### config.mk
export PLATFORM = ihp-sg13g2
export DESIGN_NAME = final_pwm
export DESIGN_NICKNAME = d
export VERILOG_FILES = /design/src/rtl/final_pwm.sv
export SDC_FILE = /design/constraint.sdc
export NUM_CORES = 1
export LEC_CHECK = 0
export BUFFER_PORTS_ARGS = -buffer_cell sg13g2_buf_2
export CORE_AREA = 30 30 168 171
export CTS_BUF_LIST = sg13g2_buf_2
export CTS_CLUSTER_SIZE = 5
export DETAILED_ROUTE_END_ITERATION = 7
export DIE_AREA = 0 0 198 201
export PLACE_DENSITY = 0.59
export SYNTH_ARGS = -nofsm -noshare
export SYNTH_HDL_FRONTEND = slang
export SYNTH_SLANG_ARGS = --single-unit
### constraint.sdc
create_clock -name clk -period 6.5 [get_ports clk]
set_input_delay 0.65 -clock clk [delete_from_list [all_inputs] [get_ports clk]]
set_output_delay 0.65 -clock clk [all_outputs]
set_load 0.005 [all_outputs]
### src/rtl/final_pwm.sv
// final_pwm: three-term sum, clamp to [0, 2**PWM_BITS], frame-locked PWM.
// Parameter PWM_BITS (4..15): frame length PERIOD = 2**PWM_BITS clocks.
// Ports:
//   clk, rst_n (async, active low), en (frame counter run enable)
//   A (unsigned), B/Bsgn, C/Csgn (sign-magnitude) : duty terms
//   step : one-clock advance request, one per completed frame
//   pwm  : registered PWM output
//   duty : duty value applied to the current frame
//   sat_cnt : saturating clamp-event count (only with ANSPWM_SATCNT_EN)
// Optional feature macro: ANSPWM_SATCNT_EN
module final_pwm #(
   parameter int PWM_BITS = 8
) (
   input  logic                clk,
   input  logic                rst_n,
   input  logic                en,
   input  logic [15:0]         A,
   input  logic [15:0]         B,
   input  logic                Bsgn,
   input  logic [15:0]         C,
   input  logic                Csgn,
   output logic                step,
   output logic                pwm,
   output logic [PWM_BITS:0]   duty
`ifdef ANSPWM_SATCNT_EN
   ,
   output logic [7:0]          sat_cnt
`endif
);

   localparam logic [PWM_BITS-1:0] CNT_MAX  = {PWM_BITS{1'b1}};
   localparam logic [PWM_BITS:0]   PERIOD_V = {1'b1, {PWM_BITS{1'b0}}};
   localparam logic signed [18:0]  PERIOD_S = 19'(PERIOD_V);

   logic signed [18:0]  sum_q, sum_d;
   logic [PWM_BITS-1:0] cnt_q, cnt_d;
   logic [PWM_BITS:0]   duty_q, duty_d;
   logic                step_q, step_d;
   logic                pwm_q, pwm_d;

   logic signed [18:0]  a_x, b_x, c_x;
   logic [PWM_BITS:0]   clamp_val;
   logic                frame_end;

`ifdef ANSPWM_SATCNT_EN
   logic [7:0] sat_q, sat_d;
   logic       clamp_hit;
`endif

   always_comb begin
      // Sign-magnitude terms widened to 19 bits: worst case
      // 3 * 65535 fits, so the sum never overflows.
      a_x = {3'b000, A};
      b_x = Bsgn ? -{3'b000, B} : {3'b000, B};
      c_x = Csgn ? -{3'b000, C} : {3'b000, C};
      sum_d = a_x + b_x + c_x;

      if (sum_q[18]) begin
         clamp_val = '0;
      end else if (sum_q > PERIOD_S) begin
         clamp_val = PERIOD_V;
      end else begin
         clamp_val = sum_q[PWM_BITS:0];
      end

      frame_end = en && (cnt_q == CNT_MAX);

      cnt_d  = en ? cnt_q + PWM_BITS'(1) : cnt_q;
      duty_d = frame_end ? clamp_val : duty_q;
      step_d = frame_end;
      // Compare against the duty of the running frame; the
      // boundary edge still uses the old duty for cnt==MAX.
      pwm_d  = en && ({1'b0, cnt_q} < duty_q);
   end

`ifdef ANSPWM_SATCNT_EN
   assign clamp_hit = sum_q[18] || (sum_q > PERIOD_S);

   always_comb begin
      sat_d = sat_q;
      if (frame_end && clamp_hit && (sat_q != 8'hFF)) begin
         sat_d = sat_q + 8'd1;
      end
   end

   always_ff @(posedge clk or negedge rst_n) begin
      if (!rst_n) begin
         sat_q <= '0;
      end else begin
         sat_q <= sat_d;
      end
   end

   assign sat_cnt = sat_q;
`endif

   always_ff @(posedge clk or negedge rst_n) begin
      if (!rst_n) begin
         sum_q  <= '0;
         cnt_q  <= '0;
         duty_q <= '0;
         step_q <= 1'b0;
         pwm_q  <= 1'b0;
      end else begin
         sum_q  <= sum_d;
         cnt_q  <= cnt_d;
         duty_q <= duty_d;
         step_q <= step_d;
         pwm_q  <= pwm_d;
      end
   end

   assign step = step_q;
   assign pwm  = pwm_q;
   assign duty = duty_q;

endmodule

==> results.md, run 1 <==
* Slowest stage delay, CP at about 0.31 ns
* GR Metal2 Demand/Resource at 0.1279
* CTS root buf: buf_2
* IO buf count at 63
* Top cells by area, synth: dfrbpq_1 24%, xnor2_1 13%, o21ai_1 7.0%
* Initial core utilization at 0.3988
* Final worst clock skew at 0.006205 ns
* Post-route ant nets at 0
* Clock buffer depth at 2
* Initial antenna violation count at 0
* Slowest-stage cell, CP: o21ai_1
* # rows at 37
* Pre-CTS setup slack at between 3 and 4 ns
* Syn_nets at approximately 660
* Die height at around 200 um
* RR Endpoint: duty[0]$_DFFE_PN0P_
* Top cell type's share of synthesized area at 0.2423
* Required @ worst endpoint at ~6.6 ns
* Max_cap viols at 0
* Ys Warns at 1
* I/O Pins at 64
* Fin. Hold Viols at 0
* Fin. max-slew vios at 0
* First-pass DRT Iterations at 4
* Layout net count at 718
* Reg-to-reg startpoint: cnt_q[0]$_DFFE_PN0P_
* Final Core Density at 0.4228
* Critical path arrival at roughly 3.4 ns
* Crit Path Category: in2reg
* Crit share post-route at 0.4991
* Metal3 WL at about 6800 um
* Max-fanout violation count at 0
* Die area at ~40,000 um^2
* DRC at 0
* Slew Limit Headroom at 0.8242
* Gr usage total at 0.05115
* Crit path capture type: register
* Final min period at 3.244 ns
* CTS Buf Count at 9
* Net Switching at around 0.24 mW
* Detail Placement HPWL at roughly 13,000 um
* Crit-path most repeated cell: o21ai_1
* GR Layer Usage Metal3 at 0.08099
* Most frequent cell after synthesis: xnor2_1
* First-pass GRT wire length at roughly 25,000 um
* Syn avg cell area at 12.76 um^2
* Reg clk slew, reported paths at around 0.060 ns
* Slew @ Worst Pin at ~0.44 ns
* Metal4 WL at around 280 um
* Antenna diodes at 0
* Power density over the cells at between 90 and 100 nW/um^2
* Post-CTS setup buffers at 0
* PnR worst setup slack at 3.256 ns
* Filler instances at about 1,200
* Wire length on Metal2 at between 8000 and 9000 um
* LEAKAGE at 726.5 nW
* Register share of total power at 0.538
* Setup TNS at 0 ns
* VDD IR-drop max at around 0.0018 V
* Routed length per instance at between 20 and 25 um
* Library cells used by synthesis at 40
* Mapped Area at between 7000 and 8000 um^2
* Resized cells post-CTS at 0
* Seq cells post-synth at 38
* Share of cells above drive strength 1 at 0.1353
* Hold Crit Class: reg2reg
* Largest net degree at the start of global routing at 9
* Setup violators final at 0
* Internal power at approximately 0.57 mW
* Fmax at 308.2 MHz
* Status: complete, no violations
* N_taps at 0
* Combinational power share at 0.368
* R2R setup slack at ~4.7 ns
* Num Clock Sinks at 38
* Die W at about 200 um
* End of the critical path: sum_q[15]$_DFF_PN0_
* Core area at a little under 20,000 um^2
* Routed wire length at 15,300 um
* Startpoint types: input pin
* GP Congestion at 0.5314
* Hold_buf cts at 0
* Vias/cell at between 6 and 7
* Top cell type by total area after synthesis: dfrbpq_1
* H-tree level count at 3
* Worst skew pair latency at roughly 0.24 ns
* Hold WS at between 0.2 and 0.3 ns
* Reg2Reg Depth at 10
* Via count at approximately 4,200
* Critical path launch point: Csgn
* Sw Share at 0.2958
* Predominant post-synthesis flop cell: dfrbpq_1
* Metal4 usage at 0.001020
* Crit path max fanout at 8
* Post-synth top cells: 67 x xnor2_1, 59 x o21ai_1, 53 x nor2_1
* RSZ-0062 raised after global routing: no
* Clk pwr share at 0.094
* Cells after synthesis at 602
* CTS tree: done
* CP cell instances: buf_2, buf_1, buf_1, inv_1, a21oi_1, xor2_1, a21oi_2, o21ai_1, a22oi_1, o21ai_1, nand3_1, and3_1, o21ai_1, nand2_2, a221oi_1, o21ai_1, xnor2_1
* DRT iter0 DRCs at between 200 and 250
* Global routing's busiest layer: Metal2
* Synth-to-Final Area Change at 6.021%
* Total grt overflow at 0
* Number of global-route vias before repair at approximately 4,200
* Post-synthesis sequential area ratio at 0.2423
[power groups by stage]
stage          Clock (mW)  Combinational [mW]  Sequential [mW]
2_1_floorplan           0               0.239            0.432
3_3_place_gp            0               0.289            0.438
3_5_place_dp            0               0.296            0.438
4_1_cts            0.0779               0.297            0.433
5_1_grt            0.0844               0.332            0.437
6_report           0.0754               0.296            0.433
[how the worst min path moves through the flow]
stage	start	endpoint	slack (ns)	depth (start not counted)
after global routing	cnt_q[6]$_DFFE_PN0P_	cnt_q[6]$_DFFE_PN0P_	0.31	1
after CTS	sum_q[3]$_DFF_PN0_	duty[3]$_DFFE_PN0P_	0.29	2
after detailed placement	cnt_q[6]$_DFFE_PN0P_	cnt_q[6]$_DFFE_PN0P_	0.28	1
final	sum_q[1]$_DFF_PN0_	duty[1]$_DFFE_PN0P_	0.29	2
after floorplan	cnt_q[6]$_DFFE_PN0P_	cnt_q[6]$_DFFE_PN0P_	0.26	1
after global placement	cnt_q[6]$_DFFE_PN0P_	cnt_q[6]$_DFFE_PN0P_	0.28	1
[kinds of logic (layout without fill, tap and decap cells)]
| family | Yosys count | after routing | synth area share |
|---|---|---|---|
| AO/OA/AOI/OAI | 127 | 127 | 0.1716 |
| buffers and inverters | 64 | 127 | 0.06848 |
| AND/OR/NAND/NOR | 272 | 272 | 0.3211 |
| XOR/XNOR | 95 | 95 | 0.1795 |
| flip-flops | 38 | 38 | 0.2423 |
| multiplexers | 6 | 6 | 0.01700 |
[per-stage QoR]
step | instances | total power, mW | cell area [um^2]
after detailed placement | 654 | 0.7339 | 8054
after CTS | 665 | 0.8081 | 8147
after global routing | 665 | 0.8530 | 8147
after floorplan | 602 | 0.6716 | 7684
after global placement | 654 | 0.7266 | 8054
final | 665 | 0.8048 | 8147
[layout by cell type (no fill, tap or decap), drive strengths merged, types with 5 or more instances in the layout]
master,instances
a21o,12
a21oi,33
a221oi,15
a22oi,8
and2,12
and3,5
buf,91
dfrbpq,38
inv,36
mux2,5
nand2,50
nand2b,15
nand3,34
nand4,17
nor2,56
nor2b,18
nor3,23
nor4,14
o21ai,59
or2,12
or3,9
xnor2,67
xor2,28
[registers in the layout, indices dropped and copies added, names as in the netlist]
| signal | count |
|---|---|
| step | 1 |
| duty | 9 |
| cnt_q | 8 |
| pwm | 1 |
| sum_q | 19 |
[final cells by class]
cell class / instances / area (um^2) / area share
Multi-Input combinational cell: 500 / 5296 / 0.6501
Timing Repair Buffer: 82 / 709.4 / 0.08708
Clock inverter: 2 / 10.89 / 0.001336
Inverter: 34 / 186.9 / 0.02294
Clock buffer: 9 / 81.65 / 0.01002
Sequential cell: 38 / 1862 / 0.2285
[worst max-delay path, delay by kind of cell]
family,cells,cell delay (ns)
compound gates,8,1.30
buf+inv,4,0.66
simple gates,3,0.44
xor+xnor,2,0.33
[layer usage]
metal   part of all wire  up-vias
Metal5                 0        -
Metal4             0.018        0
Metal3              0.44       70
Metal2              0.54     1881
Metal1                 -     2237
Note: power is estimated with default switching activity, not from simulation.
==> inputs of run 2 (changes only) <==
==> constraint.sdc (replaced) <==
create_clock -name clk -period 3 [get_ports clk]
set_input_delay 0.3 -clock clk [delete_from_list [all_inputs] [get_ports clk]]
set_output_delay 0.3 -clock clk [all_outputs]
set_load 0.005 [all_outputs]
==> results.md, run 2 (synthesized netlist as in run 1, its figures left out) <==
* Slowest stage delay, CP at 0.30 ns (was 0.31 ns)
* Max-fanout violation count at 0 (unchanged)
* Commonest cells after routing, fill and taps aside: 74 x buf_2, 67 x xnor2_1, 59 x o21ai_1 (was 72 x buf_2, 67 x xnor2_1, 59 x o21ai_1)
* Crit Path Category: in2reg (unchanged)
* Reg2Reg Depth at 10 (unchanged)
* Antenna diodes at 0 (unchanged)
* Num Clock Sinks at 38 (unchanged)
* Detail Placement HPWL at 13,150 um (was 13,130 um)
* Final worst clock skew at 0.005636 ns (was 0.006205 ns)
* DRT iter0 DRCs at 182 (was 219)
* Number of global-route vias before repair at 4,040 (was 4,191)
* Initial antenna violation count at 0 (unchanged)
* Setup TNS at 0 ns (unchanged)
* Sequential cell area at 1862 um^2 (unchanged)
* H-tree level count at 3 (unchanged)
* Hold Path Depth at 2 (unchanged)
* Clock buffer depth at 2 (unchanged)
* RSZ-0062 raised after global routing: no (unchanged)
* Crit path capture type: register (unchanged)
* R2R setup slack at 1.28 ns (was 4.72 ns)
* Fin. max-slew vios at 0 (unchanged)
* Area of the multi-input gates at 5296 um^2 (unchanged)
* Inst Count DP at 663 (was 654)
* N_taps at 0 (unchanged)
* Hold_buf cts at 0 (unchanged)
* Setup violators final at 0 (unchanged)
* Filler instances at 1,261 (was 1,220)
* DRC at 0 (unchanged)
* Crit path max fanout at 8 (unchanged)
* Post-route ant nets at 0 (unchanged)
* Via count at 4,157 (was 4,188)
* Status: complete, no violations (unchanged)
* Critical Path Stages at 15 (was 17)
* CP cell instances: buf_2, nor4_2, nand4_1, a221oi_1, xnor2_1, xor2_1, a21oi_1, o21ai_1, nand3_1, and3_1, o21ai_1, nand2_2, a221oi_1, o21ai_1, xnor2_1 (was buf_2, buf_1, buf_1, inv_1, a21oi_1, xor2_1, a21oi_2, o21ai_1, a22oi_1, o21ai_1, nand3_1, and3_1, o21ai_1, nand2_2, a221oi_1, o21ai_1, xnor2_1)
* GP Congestion at 0.5313 (was 0.5314)
* Critical path arrival at 2.80 ns (was 3.37 ns)
* Synth-to-Final Area Change at 6.918% (was 6.021%)
* Crit share post-route at 0.8932
* Die height at 201 um (unchanged)
* Largest net degree at the start of global routing at 9 (unchanged)
* CP bufs+invs at 1 (was 4)
* Die area at 39,800 um^2 (unchanged)
* IO buf count at 63 (unchanged)
* Max reg flops at 19 (unchanged)
* Startpoint types: input pin (unchanged)
* Max_cap viols at 0 (unchanged)
* Resized cells post-CTS at 0 (unchanged)
* Post-CTS setup buffers at 0 (unchanged)
* Core area at 19,270 um^2 (unchanged)
* Most common cell after layout, fill and taps aside: buf_2 (unchanged)
* Layout net count at 727 (was 718)
* Vias/cell at 6.168 (was 6.298)
* Die W at 198 um (unchanged)
* Fin. Hold Viols at 0 (unchanged)
* Crit-path most repeated cell: o21ai_1 (unchanged)
* Hold Crit Class: in2reg (was reg2reg)
* Reg clk slew, reported paths at 0.05 ns (was 0.06 ns)
* Required @ worst endpoint at 3.12 ns (was 6.62 ns)
* First-pass GRT wire length at 24,080 um (was 24,540 um)
* Routed length per instance at 22.52 um (was 23.01 um)
* Slew Limit Headroom at 0.8214 (was 0.8242)
* Critical path's top delay family: compound AO/OA/AOI/OAI gates (unchanged)
* CTS tree: done (unchanged)
* Largest register by flop count: sum_q (unchanged)
* LEAKAGE at 716.5 nW (was 726.5 nW)
* Pwr Total at 1.746 mW (was 0.8048 mW)
* First-pass DRT Iterations at 4 (unchanged)
* PnR worst setup slack at 0.3205 ns (was 3.256 ns)
* I/O Pins at 64 (unchanged)
* Routed wire length at 15,180 um (was 15,300 um)
* Final Core Density at 0.4264 (was 0.4228)
* # rows at 37 (unchanged)
* Finished Layout Cells at 674 (was 665)
* Slew @ Worst Pin at 0.4479 ns (was 0.4407 ns)
* Worst skew pair latency at 0.24 ns (about the same)
* Initial core utilization at 0.3988 (unchanged)
* Total grt overflow at 0 (unchanged)
* Slowest-stage cell, CP: o21ai_1 (unchanged)
* Power density over the cells at 212.5 nW/um^2 (was 98.79 nW/um^2)
* CTS root buf: buf_2 (unchanged)
* VDD IR-drop max at 0.003056 V (was 0.001795 V)
* Share of cells above drive strength 1 at 0.1365 (was 0.1353)
* Final min period at about 2.7 ns
* Pre-CTS setup slack at 0.07378 ns (was 3.002 ns)
* CTS Buf Count at 9 (unchanged)
* Gr usage total at 0.05058 (was 0.05115)
* Fmax at between 300 and 400 MHz
run 2: path summary, 6_finish.rpt:
check                                        to            startpoint
min                        cnt_q[0]$_DFFE_PN0P_                    en
min reg2reg                 duty[3]$_DFFE_PN0P_    sum_q[3]$_DFF_PN0_
min in group asynchronous  cnt_q[2]$_DFFE_PN0P_                 rst_n
max reg2reg                 duty[0]$_DFFE_PN0P_  cnt_q[0]$_DFFE_PN0P_
max                         sum_q[15]$_DFF_PN0_                  B[1]
max in group asynchronous   sum_q[15]$_DFF_PN0_                 rst_n
run 2: layout make-up:
cell class,instances,area share
multi-input cells,500,0.6447
flip-flops and latches,38,0.2266
repair buffers,91,0.09474
inverters,34,0.02275
clock buffers,9,0.009938
clock inverters,2,0.001325
run 2: layer usage:
metal   routed length, um  vias up  share of wire  global-route usage
Metal5                  0        -              0                   0
Metal4                304        0          0.020           0.0009065
Metal3               6697       60           0.44             0.07883
Metal2               8178     1848           0.54              0.1283
Metal1                  -     2249              -                   -
run 2: through the flow:
stage | hold WS, ns | area (um^2)
after floorplan | 0.2605 | 7684
after global placement | 0.2774 | 8123
after detailed placement | 0.2799 | 8123
after global routing | 0.1989 | 8216
after CTS | 0.2139 | 8216
final | 0.2327 | 8216
run 2: power by group:
| group | internal [mW] | switching [mW] |
|---|---|---|
| Combinational | 0.284 | 0.362 |
| Sequential | 0.886 | 0.0516 |
| Clock | 0.0608 | 0.0999 |
==> inputs of run 3 (changes only) <==
--- a/config.mk
+++ b/config.mk
@@ -11,7 +11,7 @@
 export CTS_CLUSTER_SIZE = 5
 export DETAILED_ROUTE_END_ITERATION = 7
 export DIE_AREA = 0 0 198 201
-export PLACE_DENSITY = 0.59
+export PLACE_DENSITY = 0.66
 export SYNTH_ARGS = -nofsm -noshare
 export SYNTH_HDL_FRONTEND = slang
 export SYNTH_SLANG_ARGS = --single-unit
==> results.md, run 3 (synthesized netlist as in run 1, its figures left out) <==
* Status: complete, no violations (unchanged)
* R2R setup slack at 1.20 ns (was 1.28 ns)
* Crit share post-route at 0.9179 (was 0.8932)
* Area of the multi-input gates at 5296 um^2 (unchanged)
* Setup TNS at 0 ns (unchanged)
* Layout net count at 722 (was 727)
* Hold Crit Class: in2reg (unchanged)
* Vias/cell at 6.272 (was 6.168)
* Fin. Hold Viols at 0 (unchanged)
* Die area at 39,800 um^2 (unchanged)
* Share of cells above drive strength 1 at 0.1345 (was 0.1365)
* Hold_buf cts at 0 (unchanged)
* Power density over the cells at 213.6 nW/um^2 (was 212.5 nW/um^2)
* CP cell instances: buf_2, or4_1, buf_1, nor4_1, a221oi_1, xnor2_1, xnor2_1, nand2b_2, o21ai_1, nor3_2, a221oi_1, o21ai_1, nand4_1, nand4_1, a21oi_2, nand2b_2 (was buf_2, nor4_2, nand4_1, a221oi_1, xnor2_1, xor2_1, a21oi_1, o21ai_1, nand3_1, and3_1, o21ai_1, nand2_2, a221oi_1, o21ai_1, xnor2_1)
* Post-route ant nets at 0 (unchanged)
* Startpoint types: input pin (unchanged)
* VDD IR-drop max at 0.003548 V (was 0.003056 V)
* First-pass DRT Iterations at 4 (unchanged)
* DRT iter0 DRCs at 144 (was 182)
* LEAKAGE at 719.8 nW (was 716.5 nW)
* Cell Area, Placed at 8083 um^2 (was 8123 um^2)
* I/O Pins at 64 (unchanged)
* GR Layer Usage Metal3 at 0.07528 (was 0.07883)
* DRC at 0 (unchanged)
* Slowest-stage cell, CP: o21ai_1 (unchanged)
* Max reg flops at 19 (unchanged)
* IO buf count at 63 (unchanged)
* Slew @ Worst Pin at 0.4751 ns (was 0.4479 ns)
* Metal4 usage at 0 (was 0.0009065)
* Max_cap viols at 0 (unchanged)
* Critical path arrival at 2.88 ns (was 2.80 ns)
* # rows at 37 (unchanged)
* Final min period at 2.754 ns (was 2.680 ns)
* Largest register by flop count: sum_q (unchanged)
* Fmax at 363.2 MHz (was 373.2 MHz)
* Initial antenna violation count at 0 (unchanged)
* Core area at 19,270 um^2 (unchanged)
* First-pass GRT wire length at 23,670 um (was 24,080 um)
* Gr usage total at 0.04984 (was 0.05058)
* Final Cell Area at 8176 um^2 (was 8216 um^2)
* Slew Limit Headroom at 0.8105 (was 0.8214)
* Filler instances at 1,269 (was 1,261)
* Routed wire length at 15,070 um (was 15,180 um)
* H-tree level count at 3 (unchanged)
* GR Metal2 Demand/Resource at 0.1304 (was 0.1283)
* Routed length per instance at 22.52 um (about the same)
* Clock buffer depth at 2 (unchanged)
* Die height at 201 um (unchanged)
* CTS root buf: buf_2 (unchanged)
* Slowest stage delay, CP at 0.28 ns (was 0.30 ns)
* Final worst clock skew at 0.007429 ns (was 0.005636 ns)
* Number of global-route vias before repair at 3,973 (was 4,040)
* Setup violators final at 0 (unchanged)
* Antenna diodes at 0 (unchanged)
* Initial core utilization at 0.3988 (unchanged)
* Global routing's busiest layer: Metal2 (unchanged)
* Max-fanout violation count at 0 (unchanged)
* CTS Buf Count at 9 (unchanged)
* Die W at 198 um (unchanged)
* Commonest cells after routing, fill and taps aside: 72 x buf_2, 67 x xnor2_1, 59 x o21ai_1 (was 74 x buf_2, 67 x xnor2_1, 59 x o21ai_1)
* Post-CTS setup buffers at 0 (unchanged)
* Resized cells post-CTS at 0 (unchanged)
* Most common cell after layout, fill and taps aside: buf_2 (unchanged)
* Crit path max fanout at 8 (unchanged)
* RSZ-0062 raised after global routing: no (unchanged)
* Reg clk slew, reported paths at 0.06 ns (was 0.05 ns)
* Worst skew pair latency at 0.25 ns (was 0.24 ns)
* Detail Placement HPWL at 12,920 um (was 13,150 um)
* CTS tree: done (unchanged)
* Largest net degree at the start of global routing at 9 (unchanged)
* Synth-to-Final Area Change at 6.399% (was 6.918%)
* Crit Path Category: in2reg (unchanged)
* Sequential cell area at 1862 um^2 (unchanged)
* GP Congestion at 0.5263 (was 0.5313)
* Via count at 4,196 (was 4,157)
* Total grt overflow at 0 (unchanged)
* Num Clock Sinks at 38 (unchanged)
* Crit path capture type: register (unchanged)
* N_taps at 0 (unchanged)
* Required @ worst endpoint at 3.13 ns (was 3.12 ns)
* Fin. max-slew vios at 0 (unchanged)
run 3: cell count changes in the layout (fill, tap and decap cells not counted), sizes merged:
| cell | previous run | this run |
|---|---|---|
| buf | 100 | 95 |
run 3: power breakdown:
part | switching [mW] | internal [mW]
sequential | 0.0535 | 0.886
combinational | 0.363 | 0.281
clock | 0.102 | 0.0608
total | 0.518 | 1.23
run 3: worst max-delay path: cells and delay by family:
family                    cells  cell delay (ns)
AOI/OAI and AO/OA             5             0.93
and+or+nand+nor               7             1.07
xor gates and xnor gates      2             0.33
buffers and inverters         2             0.25
run 3: path summary, 6_finish.rpt:
path	from	endpoint	cells after the start
max in group asynchronous	rst_n	sum_q[14]$_DFF_PN0_	4
min in group asynchronous	rst_n	cnt_q[0]$_DFFE_PN0P_	1
hold reg to reg	sum_q[0]$_DFF_PN0_	duty[0]$_DFFE_PN0P_	2
hold / removal	en	cnt_q[0]$_DFFE_PN0P_	2
setup reg to reg	cnt_q[0]$_DFFE_PN0P_	duty[1]$_DFFE_PN0P_	10
setup / recovery	B[2]	sum_q[17]$_DFF_PN0_	16
run 3: area by class of cell:
class / instances / area share
Sequential cell: 38 / 0.2277
Multi-Input combinational cell: 500 / 0.6478
Inverter: 34 / 0.02286
Clock buffer: 9 / 0.009987
Clock inverter: 2 / 0.001332
Timing Repair Buffer: 86 / 0.09032
run 3: per-stage QoR:
stage / total power [mW] / worst slack [ns] / util / hold slack, ns / cells
CTS: 1.752 / 0.2674 / 0.4243 / 0.2073 / 669
global placement: 1.568 / 0.08691 / 0.4195 / 0.2711 / 658
finish: 1.746 / 0.2463 / 0.4243 / 0.2126 / 669
detailed placement: 1.592 / 0.009244 / 0.4195 / 0.2789 / 658
global route: 1.850 / 0.03690 / 0.4243 / 0.1868 / 669
floorplan: 1.455 / 0.4953 / - / 0.2605 / 602
run 3: layer usage:
| metal | wire, um | vias up |
|---|---|---|
| Metal5 | 0 | - |
| Metal2 | 8215 | 1877 |
| Metal3 | 6504 | 79 |
| Metal1 | - | 2240 |
| Metal4 | 349 | 0 |
